<file path="config.mk">
export PLATFORM = ihp-sg13g2
export DESIGN_NAME = adj_clock_divider_multi
export DESIGN_NICKNAME = d
export VERILOG_FILES = /design/src/rtl/adj_clock_divider_multi.sv
export SDC_FILE = /design/constraint.sdc
export NUM_CORES = 1
export LEC_CHECK = 0
export CAP_MARGIN = 20
export CORE_MARGIN = 25
export CORE_UTILIZATION = 40
export DETAILED_ROUTE_END_ITERATION = 8
export DONT_BUFFER_PORTS = 1
export PLACE_DENSITY_LB_ADDON = 0.3
export SLEW_MARGIN = 20
export SYNTH_ARGS = -nofsm -noshare
export SYNTH_HDL_FRONTEND = slang
export SYNTH_SLANG_ARGS = --single-unit
</file>
<file path="constraint.sdc">
create_clock -name ClkInput -period 1.75 [get_ports ClkInput]
set_input_delay 0.2625 -clock ClkInput [delete_from_list [all_inputs] [get_ports ClkInput]]
set_output_delay 0.2625 -clock ClkInput [all_outputs]
set_load 0.02 [all_outputs]
</file>
<file path="src/rtl/adj_clock_divider_multi.sv">
// Multi-channel adjustable clock divider: each channel emits a 50% duty divided clock
// and a rising-edge tick; reloaded divisors take effect only at half-period boundaries.
module adj_clock_divider_multi #(
    parameter int CHANNELS    = 4,
    parameter int DIV_WIDTH   = 16,
    parameter int DEFAULT_DIV = 1023
) (
    input  logic                                                ClkInput,
    input  logic                                                Reset,
    input  logic [CHANNELS-1:0]                                 Enable,
    input  logic                                                CfgValid,
    output logic                                                CfgReady,
    input  logic [((CHANNELS > 1) ? $clog2(CHANNELS) : 1)-1:0] CfgChannel,
    input  logic [DIV_WIDTH-1:0]                                CfgDiv,
    input  logic                                                SyncAll,
    output logic [CHANNELS-1:0]                                 ClkOutput,
    output logic [CHANNELS-1:0]                                 TickOutput,
    output logic [CHANNELS-1:0]                                 CfgPending
);
    localparam int CH_WIDTH = (CHANNELS > 1) ? $clog2(CHANNELS) : 1;
    localparam logic [DIV_WIDTH-1:0] RESET_DIV = DIV_WIDTH'(DEFAULT_DIV);

    logic [CHANNELS-1:0] pendVec_s;
    logic [CHANNELS-1:0] cfgHit_s;
    logic                selPend_s;
    logic                accept_s;

    // Pending flag of the addressed channel; an out-of-range index matches no channel
    always_comb begin
        selPend_s = 1'b0;
        for (int i = 0; i < CHANNELS; i++) begin
            selPend_s = selPend_s | (pendVec_s[i] & (CfgChannel == CH_WIDTH'(i)));
        end
    end

    assign CfgReady   = ~Reset & ~selPend_s;
    assign accept_s   = CfgValid & CfgReady;
    assign CfgPending = pendVec_s;

    // One-hot decode of an accepted write; out-of-range writes hit nothing and are dropped
    always_comb begin
        cfgHit_s = '0;
        for (int i = 0; i < CHANNELS; i++) begin
            cfgHit_s[i] = accept_s & (CfgChannel == CH_WIDTH'(i));
        end
    end

    for (genvar ch = 0; ch < CHANNELS; ch++) begin : gChan
        logic [DIV_WIDTH-1:0] cnt_r;
        logic [DIV_WIDTH-1:0] act_r;
        logic [DIV_WIDTH-1:0] shd_r;
        logic                 pend_r;
        logic                 clk_r;
        logic                 tick_r;
        logic                 boundary_s;

        // >= rather than == keeps the counter from ever wrapping past the active divisor
        assign boundary_s = (cnt_r >= act_r);

        // Counter, output toggle and shadow-to-active hand-over for one channel
        always_ff @(posedge ClkInput) begin
            if (Reset) begin
                cnt_r  <= '0;
                act_r  <= RESET_DIV;
                shd_r  <= RESET_DIV;
                pend_r <= 1'b0;
                clk_r  <= 1'b0;
                tick_r <= 1'b0;
            end else begin
                if (SyncAll) begin
                    cnt_r  <= '0;
                    clk_r  <= 1'b0;
                    tick_r <= 1'b0;
                    if (pend_r) begin
                        act_r <= shd_r;
                    end
                end else if (Enable[ch]) begin
                    if (boundary_s) begin
                        cnt_r  <= '0;
                        clk_r  <= ~clk_r;
                        tick_r <= ~clk_r;
                        if (pend_r) begin
                            act_r <= shd_r;
                        end
                    end else begin
                        cnt_r  <= cnt_r + DIV_WIDTH'(1);
                        tick_r <= 1'b0;
                    end
                end else begin
                    // A stopped channel has no boundary to wait for, so take the new divisor now
                    tick_r <= 1'b0;
                    if (pend_r) begin
                        act_r <= shd_r;
                        cnt_r <= '0;
                    end
                end

                // A write in the same cycle as an apply lands after the old value is consumed
                if (cfgHit_s[ch]) begin
                    shd_r  <= CfgDiv;
                    pend_r <= 1'b1;
                end else if (SyncAll || !Enable[ch] || boundary_s) begin
                    pend_r <= 1'b0;
                end
            end
        end

        assign ClkOutput[ch]  = clk_r;
        assign TickOutput[ch] = tick_r;
        assign pendVec_s[ch]  = pend_r;
    end

endmodule
</file>
### Word level (Yosys, flattened, before mapping)

Index checks and enable logic that the tools add are counted.

| cells by class | value |
|---|---|
| add/sub/neg operators | 4 |
| order comparisons | 4 |
| equality and inequality tests | 7 |
| multiplexer cells | 36 |
| bitwise operators | 27 |
| reductions and logical operators | 30 |

Operator list:

| operator | number |
|---|---|
| 2-to-1 mux 16 bit | 28 |
| adder 16 x 1 -> 16 bit, second input constant | 4 |
| >= comparator 16 bit | 4 |
| nonzero test 2 bit | 8 |
| OR reduction 4 bit | 4 |
| NOT 1 bit | 14 |
| inequality test 3 x 1 -> 1 bit, second input constant | 4 |
| AND 1 bit | 10 |
| logical OR 1 bit | 8 |
| 2-to-1 mux 1 bit | 8 |
| AND reduction 2 bit | 4 |
| equality test 2 bit, second input constant | 2 |
| zero test 1 bit | 4 |
| bitwise OR 1 bit | 3 |
| equality test 2 x 1 -> 1 bit, second input constant | 1 |
| zero test 2 bit | 1 |
| OR reduction 2 bit | 1 |

| storage, ports and cells | value |
|---|---|
| flip-flop bits (word level) | 204 |
| output and inout port bits | 13 |

### Depth between registers and ports, before layout

Gate-level depths: netlist of the first run.

| logic depth | value |
|---|---|
| word-level depth | 10 |
| mapped depth | 11 |
| mapped depth without buffers | 7 |

### Worst setup path after synthesis of the first run

No wires, ideal clock.

| timing path | value |
|---|---|
| path type | reg-to-reg |
| from | register gChan[0].cnt_r[13] |
| to | register gChan[0].act_r[10] |
| library setup time | 0.122 ns |
| arrival | 1.379 ns |
| required time | 1.628 ns |
| slack | 0.250 ns |
| cell stages (with the launch flop) | 11 |
| buffers on the path | 3 |
| clock period less this slack | 1.500 ns |
| path through | dfrbpq_1 > buf_2 > xor2_1 > nor4_2 > nand3_1 > a221oi_1 > nor4_2 > a21oi_1 > buf_2 > buf_4 > mux2_1 |

| on the way | value |
|---|---|
| cells in the longest elaborated chain, start to end | 2 |

RTL lines:

| what | RTL line | source |
|---|---|---|
| start, declared | 49 | `logic [DIV_WIDTH-1:0] cnt_r;` |
| start signal, assigned | 86 | `cnt_r <= cnt_r + DIV_WIDTH'(1);` |
| >= comparator 16 bit | 58 | `assign boundary_s = (cnt_r >= act_r);` |
| inequality test 3 x 1 -> 1 bit (no source line) | -- |  |
| end signal, assigned | 75 | `act_r <= shd_r;` |
| end signal, assigned | 83 | `act_r <= shd_r;` |
| end signal, assigned | 93 | `act_r <= shd_r;` |
| end, declared | 50 | `logic [DIV_WIDTH-1:0] act_r;` |

No other way between the ends.
A chain may end at the register's enable or synchronous reset.

### Worst setup path after layout of the first run

| timing path | value |
|---|---|
| from | register gChan[0].cnt_r[15] |
| to | register gChan[0].act_r[7] |

The elaborated chain is that of the path after synthesis.

==> metrics.md, run 1 <==
| Metric | Value |
|---|---|
| Internal power | `0.00872 W` |
| Die Span Y | `276 um` |
| Clock-pin slew on the worst setup and hold paths | `30 ps` |
| Final worst slack | `roughly 150 ps` |
| Largest net degree at the start of global routing | `a little under 200` |
| Worst Setup End Kind | `register` |
| Post-DP HPWL | `25400 um` |
| Min Tclk post-route | `1600 ps` |
| Core box area | `between 50000 and 60000 sq um` |
| Worst Hold Class | `in2reg` |
| Via/cell ratio | `5.74` |
| Slowest cell delay on critical path | `between 200 and 250 ps` |
| CTS Sinks | `204` |
| Post-Place Setup Slack | `94.3 ps` |
| CP Max Fanout | `8` |
| Max Slew Vio Count | `0` |
| Vias in the first global route | `8285` |
| Final #Nets | `1460` |
| CP Cell Sequence | `xor2_1, nor4_2, nand3_1, a221oi_1, nor4_2, a21oi_1, buf_2, mux2_1` |
| Most frequent cells in the layout | `dfrbpq_1 (204), tiehi (204), or2_1 (105), nand2_1 (93), mux2_1 (90)` |
| Reg2Reg Launch Point | `gChan[0].cnt_r[15]` |
| CP Class | `reg2reg` |
| Hold-fix buffers, CTS | `0` |
| Combinational power share | `under 10%` |
| Worst slew pin tran | `517 ps` |
| R2R Setup Slk | `around 150 ps` |
| TNS Setup | `0 ps` |
| Crit path max-delay cell type | `dfrbpq_1` |
| Num CTS Buffers | `31` |
| Wire per inst | `24.1 um` |
| RD Place Congestion | `around 0.47` |
| Area grow syn2layout | `11.9%` |
| Drt pass-1 iters | `4` |
| Number of remaining DRC errors | `0` |
| Routed Antenna Nets | `0` |
| Hold Path Depth | `1` |
| Die Wd | `276 um` |
| Leak pwr | `between 1500 and 2000 nW` |
| Crit path top cell by count | `nor4_2` |
| PD cells | `448 nW/um^2` |
| Post-Syn Area | `~20000 sq um` |
| Synth top area cells | `dfrbpq_1 (49%), mux2_1 (8.0%), or2_1 (4.7%), a21oi_1 (3.8%), nor2b_1 (3.5%)` |
| Synth top area share | `between 40% and 50%` |
| RSZ-0062 raised after global routing | `no` |
| CP Launch Point | `gChan[0].cnt_r[15]` |
| WL final | `34500 um` |
| First-iteration detailed-routing DRC count | `513` |
| First-pass GRT wire length | `54200 um` |
| Setup violators final | `0` |
| F_max | `624 MHz` |
| Critical path capture point | `gChan[0].act_r[7]` |
| Syn Inst Count | `roughly 1200` |
| Count of different cell masters after synthesis | `35` |
| Status | `finished clean` |
| Sequential share of power | `between 50% and 60%` |
| Max-fanout violation count | `0` |
| Max clock buf depth | `3` |
| Die area | `76300 sq um` |
| Worst skew pair latency | `300 ps` |
| Clk pwr share | `between 30% and 40%` |
| Buffers on Ports | `0` |
| Ys Warns | `1` |
| Root buf cell | `buf_8` |
| Synthesized flop and latch total | `~200` |
| Synth area leader | `dfrbpq_1` |
| # rows | `59` |
| Prevailing post-synth register cell | `dfrbpq_1` |
| R2R Path End | `gChan[0].act_r[7]` |
| Period utilization | `91.5%` |
| Slew HR | `79.4%` |
| Initial antenna violation count | `0` |
| # Taps | `0` |
| Layout cell share with drive strength beyond 1 | `4.18%` |
| Switch Pwr | `0.00155 W` |
| Antenna Cells | `0` |
| Number of top-level pins | `39` |
| Final Skew | `6.17 ps` |
| FILL cells | `2987` |
| Reg2Reg Depth | `8` |
| Starting density of the core | `40.7%` |
| Startpoint Class | `register` |
| Seq/Total Area, Yosys | `between 40 and 50%` |
| CP Data Arrival Time | `about 1800 ps` |
| TritonCTS clock tree | `built` |
| Synth Area per Inst | `16.4 sq um` |
| Maximum VDD drop | `7.45 mV` |
| Vias | `slightly above 8000` |
| Switching share of power | `between 10% and 20%` |
| GRT Util Overall | `5.93%` |
| Gr ovfl total | `0` |
| Crit path required time | `1930 ps` |
| Number of max-cap violations | `0` |
| CTS H-tree depth | `2` |
| Final Hold Vio Count | `0` |
[state kept, by name, summed over array words and instances (netlist names)]
name,count
gChan.tick_r,4
gChan.shd_r,64
gChan.pend_r,4
gChan.clk_r,4
gChan.act_r,64
gChan.cnt_r,64
[worst max-delay path, delay by kind of cell (launching register included)]
kind            cells  cell delay [ps]
xor+xnor            1              130
simple gates        3              430
mux                 1              190
compound gates      2              340
flops               1              220
buf+inv             1              180
[per-layer routing]
metal	GRT usage (%)	wire length [um]
Metal4	0	597
Metal3	9.34	14700
Metal2	15.0	19200
Metal5	0	0
[area by class of cell]
type                            instances  area [sq um]  share of cell area, %
Clock buffer                           33          1390                   6.06
Clock inverter                          1          10.9                 0.0475
Inverter                               57           310                   1.35
Multi-Input combinational cell        870          9170                   40.0
Sequential cell                       204          9990                   43.6
Tie cell                              204          1480                   6.46
Timing Repair Buffer                   66           553                   2.42
[logic make-up after synthesis]
group	Yosys count	synth area share, %
AO/OA/AOI/OAI	177	8.61
XOR/XNOR	48	3.40
flip-flops	204	48.8
AND/OR/NAND/NOR	554	24.5
other	1	0.0355
multiplexers	91	8.16
buffers and inverters	170	6.46
[synth_stat cells, types with 13 or more instances]
master / instances
nand2_1: 93
a221oi_1: 20
nand2b_1: 70
or2_1: 105
mux2_1: 90
dfrbpq_1: 204
xor2_1: 27
nor4_1: 24
inv_1: 57
buf_2: 15
nor2_1: 51
nor2b_1: 78
a22oi_1: 13
nand3_1: 33
buf_1: 87
xnor2_1: 21
a21oi_1: 86
and2_1: 16
nor3_1: 36
o21ai_1: 51
nand4_1: 18
[power groups by stage]
stage	Clock, W	Sequential [W]	Combinational [W]
floorplan	0	0.00617	0.000233
global placement	0	0.00618	0.000226
detailed placement	0	0.00618	0.000228
CTS	0.00396	0.00613	0.000230
global route	0.00414	0.00613	0.000267
finish	0.00391	0.00613	0.000235
[how the worst min path moves through the flow]
stage	startpoint	to	slack [ps]
after floorplan	gChan[1].clk_r	gChan[1].tick_r	260
after global placement	gChan[1].shd_r[14]	gChan[1].shd_r[14]	290
after detailed placement	gChan[1].shd_r[14]	gChan[1].shd_r[14]	290
after CTS	CfgDiv[14]	gChan[3].shd_r[14]	50
after global routing	CfgDiv[14]	gChan[3].shd_r[14]	40
final	Reset	gChan[0].shd_r[11]	60
[per-stage QoR]
stage                     total power [W]  instances  hold WS, ps  instance area (sq um)  util (%)
after floorplan                   0.00640       1448          265                  21900         -
after global placement            0.00640       1400          285                  21500      42.7
after detailed placement          0.00640       1400          291                  21500      42.7
after CTS                          0.0103       1434         46.6                  22900      45.5
after global routing               0.0105       1435         43.1                  22900      45.5
final                              0.0103       1435         65.0                  22900      45.5
[repair_timing]
item,4_1_cts,5_1_grt
setup buffers,0,1
resized for setup,0,4
endpoints found under the setup margin,0,42
Note: power is estimated with default switching activity, not from simulation.
==> inputs of run 2 (changes only) <==
- CORE_ASPECT_RATIO: not set -> 2
- clock period: 1.75 -> 1.9 ns (I/O delays scaled with it)
==> metrics.md, run 2 (same netlist as run 1, synthesis figures left out) <==
| Metric | Value |
|---|---|
| # rows | `84` |
| Root buf cell | `buf_16` |
| RD Place Congestion | `0.476` |
| Drt pass-1 iters | `4` |
| Buffers on Ports | `0` |
| Number of max-cap violations | `0` |
| Die area | `77700 sq um` |
| Leak pwr | `between 1500 and 2000 nW` |
| Core box area | `50600 sq um` |
| Final Skew | `5.05 ps` |
| DR WL Metal4 | `around 900 um` |
| WL final | `~36000 um` |
| Hold Crit Start | `Reset` |
| Vias in the first global route | `8039` |
| # Taps | `0` |
| GRT Util Overall | `6.10%` |
| Reg2Reg Launch Point | `gChan[1].cnt_r[11]` |
| TNS Setup | `0 ps` |
| Worst skew pair latency | `between 200 and 300 ps` |
| Regs by FF count | `gChan.act_r: 64 flops, gChan.cnt_r: 64 flops, gChan.shd_r: 64 flops` |
| Via/cell ratio | `5.84` |
| Die Span Y | `370 um` |
| Worst Setup End Kind | `register` |
| Initial antenna violation count | `0` |
| R2R Setup Slk | `180 ps` |
| Maximum VDD drop | `about 6.3 mV` |
| R2R Path End | `gChan[1].act_r[12]` |
| RSZ-0062 raised after global routing | `no` |
| Final worst slack | `185 ps` |
| Die Wd | `210 um` |
| Highest routed layer | `Metal4` |
| First-iteration detailed-routing DRC count | `461` |
| Final Hold Vio Count | `0` |
| Antenna Cells | `0` |
| Worst slew pin tran | `507 ps` |
| Wire per inst | `approximately 25 um` |
| CP Data Arrival Time | `1840 ps` |
| CTS Sinks | `204` |
| Num CTS Buffers | `31` |
| Worst Hold Class | `in2reg` |
| Clock-pin slew on the worst setup and hold paths | `30 ps` |
| Vias | `between 8000 and 9000` |
| Most frequent cells in the layout | `dfrbpq_1 (204), tiehi (204), or2_1 (105), nand2_1 (93), mux2_1 (90)` |
| Slew HR | `between 70% and 80%` |
| CP Max Fanout | `8` |
| PD cells | `423 nW/um^2` |
| Crit path required time | `2030 ps` |
| Hold-fix buffers, CTS | `0` |
| Area grow syn2layout | `11.9%` |
| Final #Nets | `1456` |
| F_max | `583 MHz` |
| CTS H-tree depth | `2` |
| Hold Path Depth | `1` |
| Metal3 WL | `12500 um` |
| Min Tclk post-route | `1720 ps` |
| Largest net degree at the start of global routing | `196` |
| Period utilization | `90.3%` |
| Layout cell share with drive strength beyond 1 | `3.42%` |
| Starting density of the core | `40.5%` |
| Post-Place Setup Slack | `~90 ps` |
| TritonCTS clock tree | `built` |
| Gr ovfl total | `0` |
| Max-fanout violation count | `0` |
| Number of top-level pins | `39` |
| Reg2Reg Depth | `8` |
| Number of remaining DRC errors | `0` |
| Max Slew Vio Count | `0` |
| Max clock buf depth | `3` |
| Hold EP | `gChan[2].act_r[13]` |
| Routed Antenna Nets | `0` |
| Post-DP HPWL | `27400 um` |
| Metal2 Wirelength | `between 20000 and 25000 um` |
| CP Class | `reg2reg` |
| Startpoint Class | `register` |
| Status | `finished clean` |
| Setup violators final | `0` |
| First-pass GRT wire length | `55500 um` |
-- run 2: timing repair --
item | CTS | global route
resized for setup | 0 | 2
endpoints found under the setup margin | 0 | 15
setup buffers | 0 | 2
-- run 2: worst max-delay path by stage --
stage / start / to / slack [ps]
2_1_floorplan: gChan[0].cnt_r[13] / gChan[0].act_r[10] / 400
3_3_place_gp: gChan[0].cnt_r[13] / gChan[0].act_r[0] / 150
3_5_place_dp: gChan[0].cnt_r[13] / gChan[0].act_r[0] / 90
4_1_cts: gChan[0].cnt_r[15] / gChan[0].act_r[10] / 70
5_1_grt: gChan[1].cnt_r[11] / gChan[1].act_r[13] / 70
6_report: gChan[1].cnt_r[11] / gChan[1].act_r[12] / 180
-- run 2: stage by stage --
stage | total power [W] | util (%) | hold WS (ps) | instances | cell area [sq um]
5_1_grt | 0.00992 | 45.3 | 107 | 1431 | 22900
2_1_floorplan | 0.00589 | - | 265 | 1448 | 21900
4_1_cts | 0.00973 | 45.2 | 114 | 1429 | 22900
6_report | 0.00968 | 45.3 | 98.7 | 1431 | 22900
3_5_place_dp | 0.00590 | 42.2 | 289 | 1395 | 21400
3_3_place_gp | 0.00589 | 42.2 | 283 | 1395 | 21400
-- run 2: power breakdown --
part | switching, W | internal [W] | total, W
clock | 0.00129 | 0.00253 | 0.00383
combinational | 0.000138 | 0.0000751 | 0.000214
sequential | 0.0000159 | 0.00563 | 0.00564
-- run 2: final cells by class --
cell class / instances / area, sq um
fillers: 3065 / 27700
flip-flops and latches: 204 / 9990
multi-input cells: 870 / 9150
clock buffers: 33 / 1500
tie cells: 204 / 1480
repair buffers: 62 / 466
inverters: 57 / 310
clock inverters: 1 / 10.9
-- run 2: routing by layer --
layer | up-vias | GRT usage [%]
Metal5 | - | 0
Metal4 | 0 | 0
Metal3 | 160 | 7.37
Metal2 | 3689 | 18.2
Metal1 | 4509 | -
-- run 2: worst max-delay path: stages (launching register included) --
cell and delay (ps):
dfrbpq_1 240, xor2_1 130, nor4_1 290, nand2_1 100, nor2_1 100, a221oi_1 120, a21oi_1 160, buf_1 240
mux2_1 210
==> inputs of run 3 (changes only) <==
- ABC_CLOCK_PERIOD_IN_PS: not set -> 1900
- CORE_UTILIZATION: 40 -> 44
- GPL_TIMING_DRIVEN: not set -> 0
==> metrics.md, run 3 (same netlist as run 1, synthesis figures left out) <==
| Metric | Value |
|---|---|
| Final Util | `52.3%` |
| Num CTS Buffers | `31` |
| Setup violators final | `0` |
| # rows | `80` |
| CTS H-tree depth | `2` |
| Crit path required time | `approximately 1600 ps` |
| Post-DP HPWL | `33100 um` |
| Leak pwr | `1490 nW` |
| CTS Sinks | `a little over 200` |
| Via/cell ratio | `5.88` |
| RD Place Congestion | `0.473` |
| Maximum VDD drop | `about 6.4 mV` |
| Period utilization | `96.5%` |
| Number of max-cap violations | `0` |
| Final std cells w/o fill | `1534` |
| PD cells | `409 nW/um^2` |
| Largest net degree at the start of global routing | `9` |
| Most frequent cells in the layout | `tiehi (204), dfrbpq_1 (203), buf_1 (125), or2_1 (105), nand2_1 (92)` |
| TritonCTS clock tree | `built` |
| Max clock buf depth | `3` |
| Crit path buffers/inverters | `7` |
| Max Slew Vio Count | `0` |
| Clock-pin slew on the worst setup and hold paths | `30 ps` |
| Crit path max-delay family | `buffers and inverters` |
| Worst Setup End Kind | `primary output` |
| Layout cell share with drive strength beyond 1 | `around 6.2%` |
| Vias in the first global route | `8578` |
| First-iteration detailed-routing DRC count | `605` |
| Area grow syn2layout | `17.1%` |
| First-pass GRT wire length | `62500 um` |
| Die area | `71900 sq um` |
| Buffers on Ports | `0` |
| CP Class | `in2out` |
| Gr ovfl total | `0` |
| Routed Antenna Nets | `0` |
| Die Span Y | `355 um` |
| Worst slew pin tran | `slightly below 500 ps` |
| Wire per inst | `27.0 um` |
| Final Hold Vio Count | `0` |
| CP Cell Sequence | `buf_1, buf_1, buf_2, buf_1, buf_2, buf_1, buf_2, nor2_1` |
| Worst skew pair latency | `250 ps` |
| Starting density of the core | `roughly 45%` |
| Post-Place Setup Slack | `-290 ps` |
| Crit path max-delay cell type | `buf_2` |
| Core box area | `45900 sq um` |
| Die Wd | `203 um` |
| Crit path top cell by count | `buf_1` |
| Slowest cell delay on critical path | `180 ps` |
| # Taps | `0` |
| WL final | `a little over 40000 um` |
| Root buf cell | `buf_16` |
| Vias | `9026` |
| CP Data Arrival Time | `1550 ps` |
| Final worst slack | `65.9 ps` |
| Number of top-level pins | `39` |
| Drt pass-1 iters | `5` |
| Status | `finished clean` |
| Slew HR | `~80%` |
| Min Tclk post-route | `1830 ps` |
| Final #Nets | `around 1600` |
| Initial antenna violation count | `0` |
| Worst Hold Class | `in2reg` |
| Max-fanout violation count | `0` |
| Final Skew | `between 5 and 6 ps` |
| Antenna Cells | `0` |
| CP Max Fanout | `8` |
| F_max | `545 MHz` |
| Commonest non-fill, non-tap cell in the layout | `tiehi` |
| Regs by FF count | `gChan.act_r: 64 flops, gChan.cnt_r: 64 flops, gChan.shd_r: 64 flops` |
| GRT Util Overall | `7.60%` |
| Startpoint Class | `primary input` |
| Number of remaining DRC errors | `0` |
| Post-placement cell count | `1495` |
-- run 3: changes by cell type in the layout (fill, tap and decap cells not counted), sizes merged --
cell and delta:
buf +103
-- run 3: worst register-to-register path, stage by stage (launching register included) --
cell and delay (ps):
dfrbpq_1 170, buf_1 150, xor2_1 120, nor4_2 190, nand2_1 80, nor2_1 90
a221oi_1 90, buf_2 140, a21oi_1 100, buf_4 140, buf_8 90, buf_2 140
mux2_1 190
-- run 3: area by class of cell --
cell class / count / area [sq um]
inverter: 57 / 310
clock buffer: 33 / 1500
multi-input combinational: 870 / 9230
buffer: 111 / 1020
sequential: 204 / 10000
tie: 204 / 1480
clock inverter: 1 / 10.9
fill: 2584 / 21900
timing repair buffer: 54 / 437
-- run 3: what timing repair did --
item                                    4_1_cts  5_1_grt
setup buffers                                 2        5
gates resized for setup                       9       24
endpoints found under the hold margin         0        0
pin swaps                                     2        7
hold buffers                                  0        0
endpoints found under the setup margin       29       71
-- run 3: worst paths after layout --
kind                      start                  to  slack (ps)  depth (start not counted)
max                       Reset            CfgReady          70                          8
max reg2reg  gChan[1].cnt_r[11]  gChan[1].act_r[12]          90                         12
min reg2reg  gChan[1].shd_r[13]  gChan[1].shd_r[13]         290                          2
min                  CfgDiv[11]  gChan[3].shd_r[11]         140                          2
-- run 3: power breakdown --
group	total (W)	internal [W]	switching [W]
sequential	0.00564	0.00563	0.0000122
clock	0.00383	0.00253	0.00130
combinational	0.000327	0.000107	0.000220
-- run 3: per-layer routing --
metal   global-route usage [%]  part of all wire [%]  vias up  wire [um]
Metal1                       -                     -     4715          -
Metal2                    22.7                    61     4026      25400
Metal3                    8.95                    33      283      13800
Metal4                   0.314                   5.2        2       2140
Metal5                       0                 0.046        -         19
-- run 3: metrics by stage --
| stage | area [sq um] | TNS (ps) | hold WS [ps] | total power, W |
|---|---|---|---|---|
| final | 24000 | 0 | 142 | 0.00980 |
| after global routing | 24000 | -2.05 | 116 | 0.0100 |
| after floorplan | 21900 | 0 | 265 | 0.00589 |
| after detailed placement | 22300 | -9280 | 289 | 0.00600 |
| after CTS | 23800 | 0 | 120 | 0.00982 |
| after global placement | 21900 | 0 | 284 | 0.00597 |
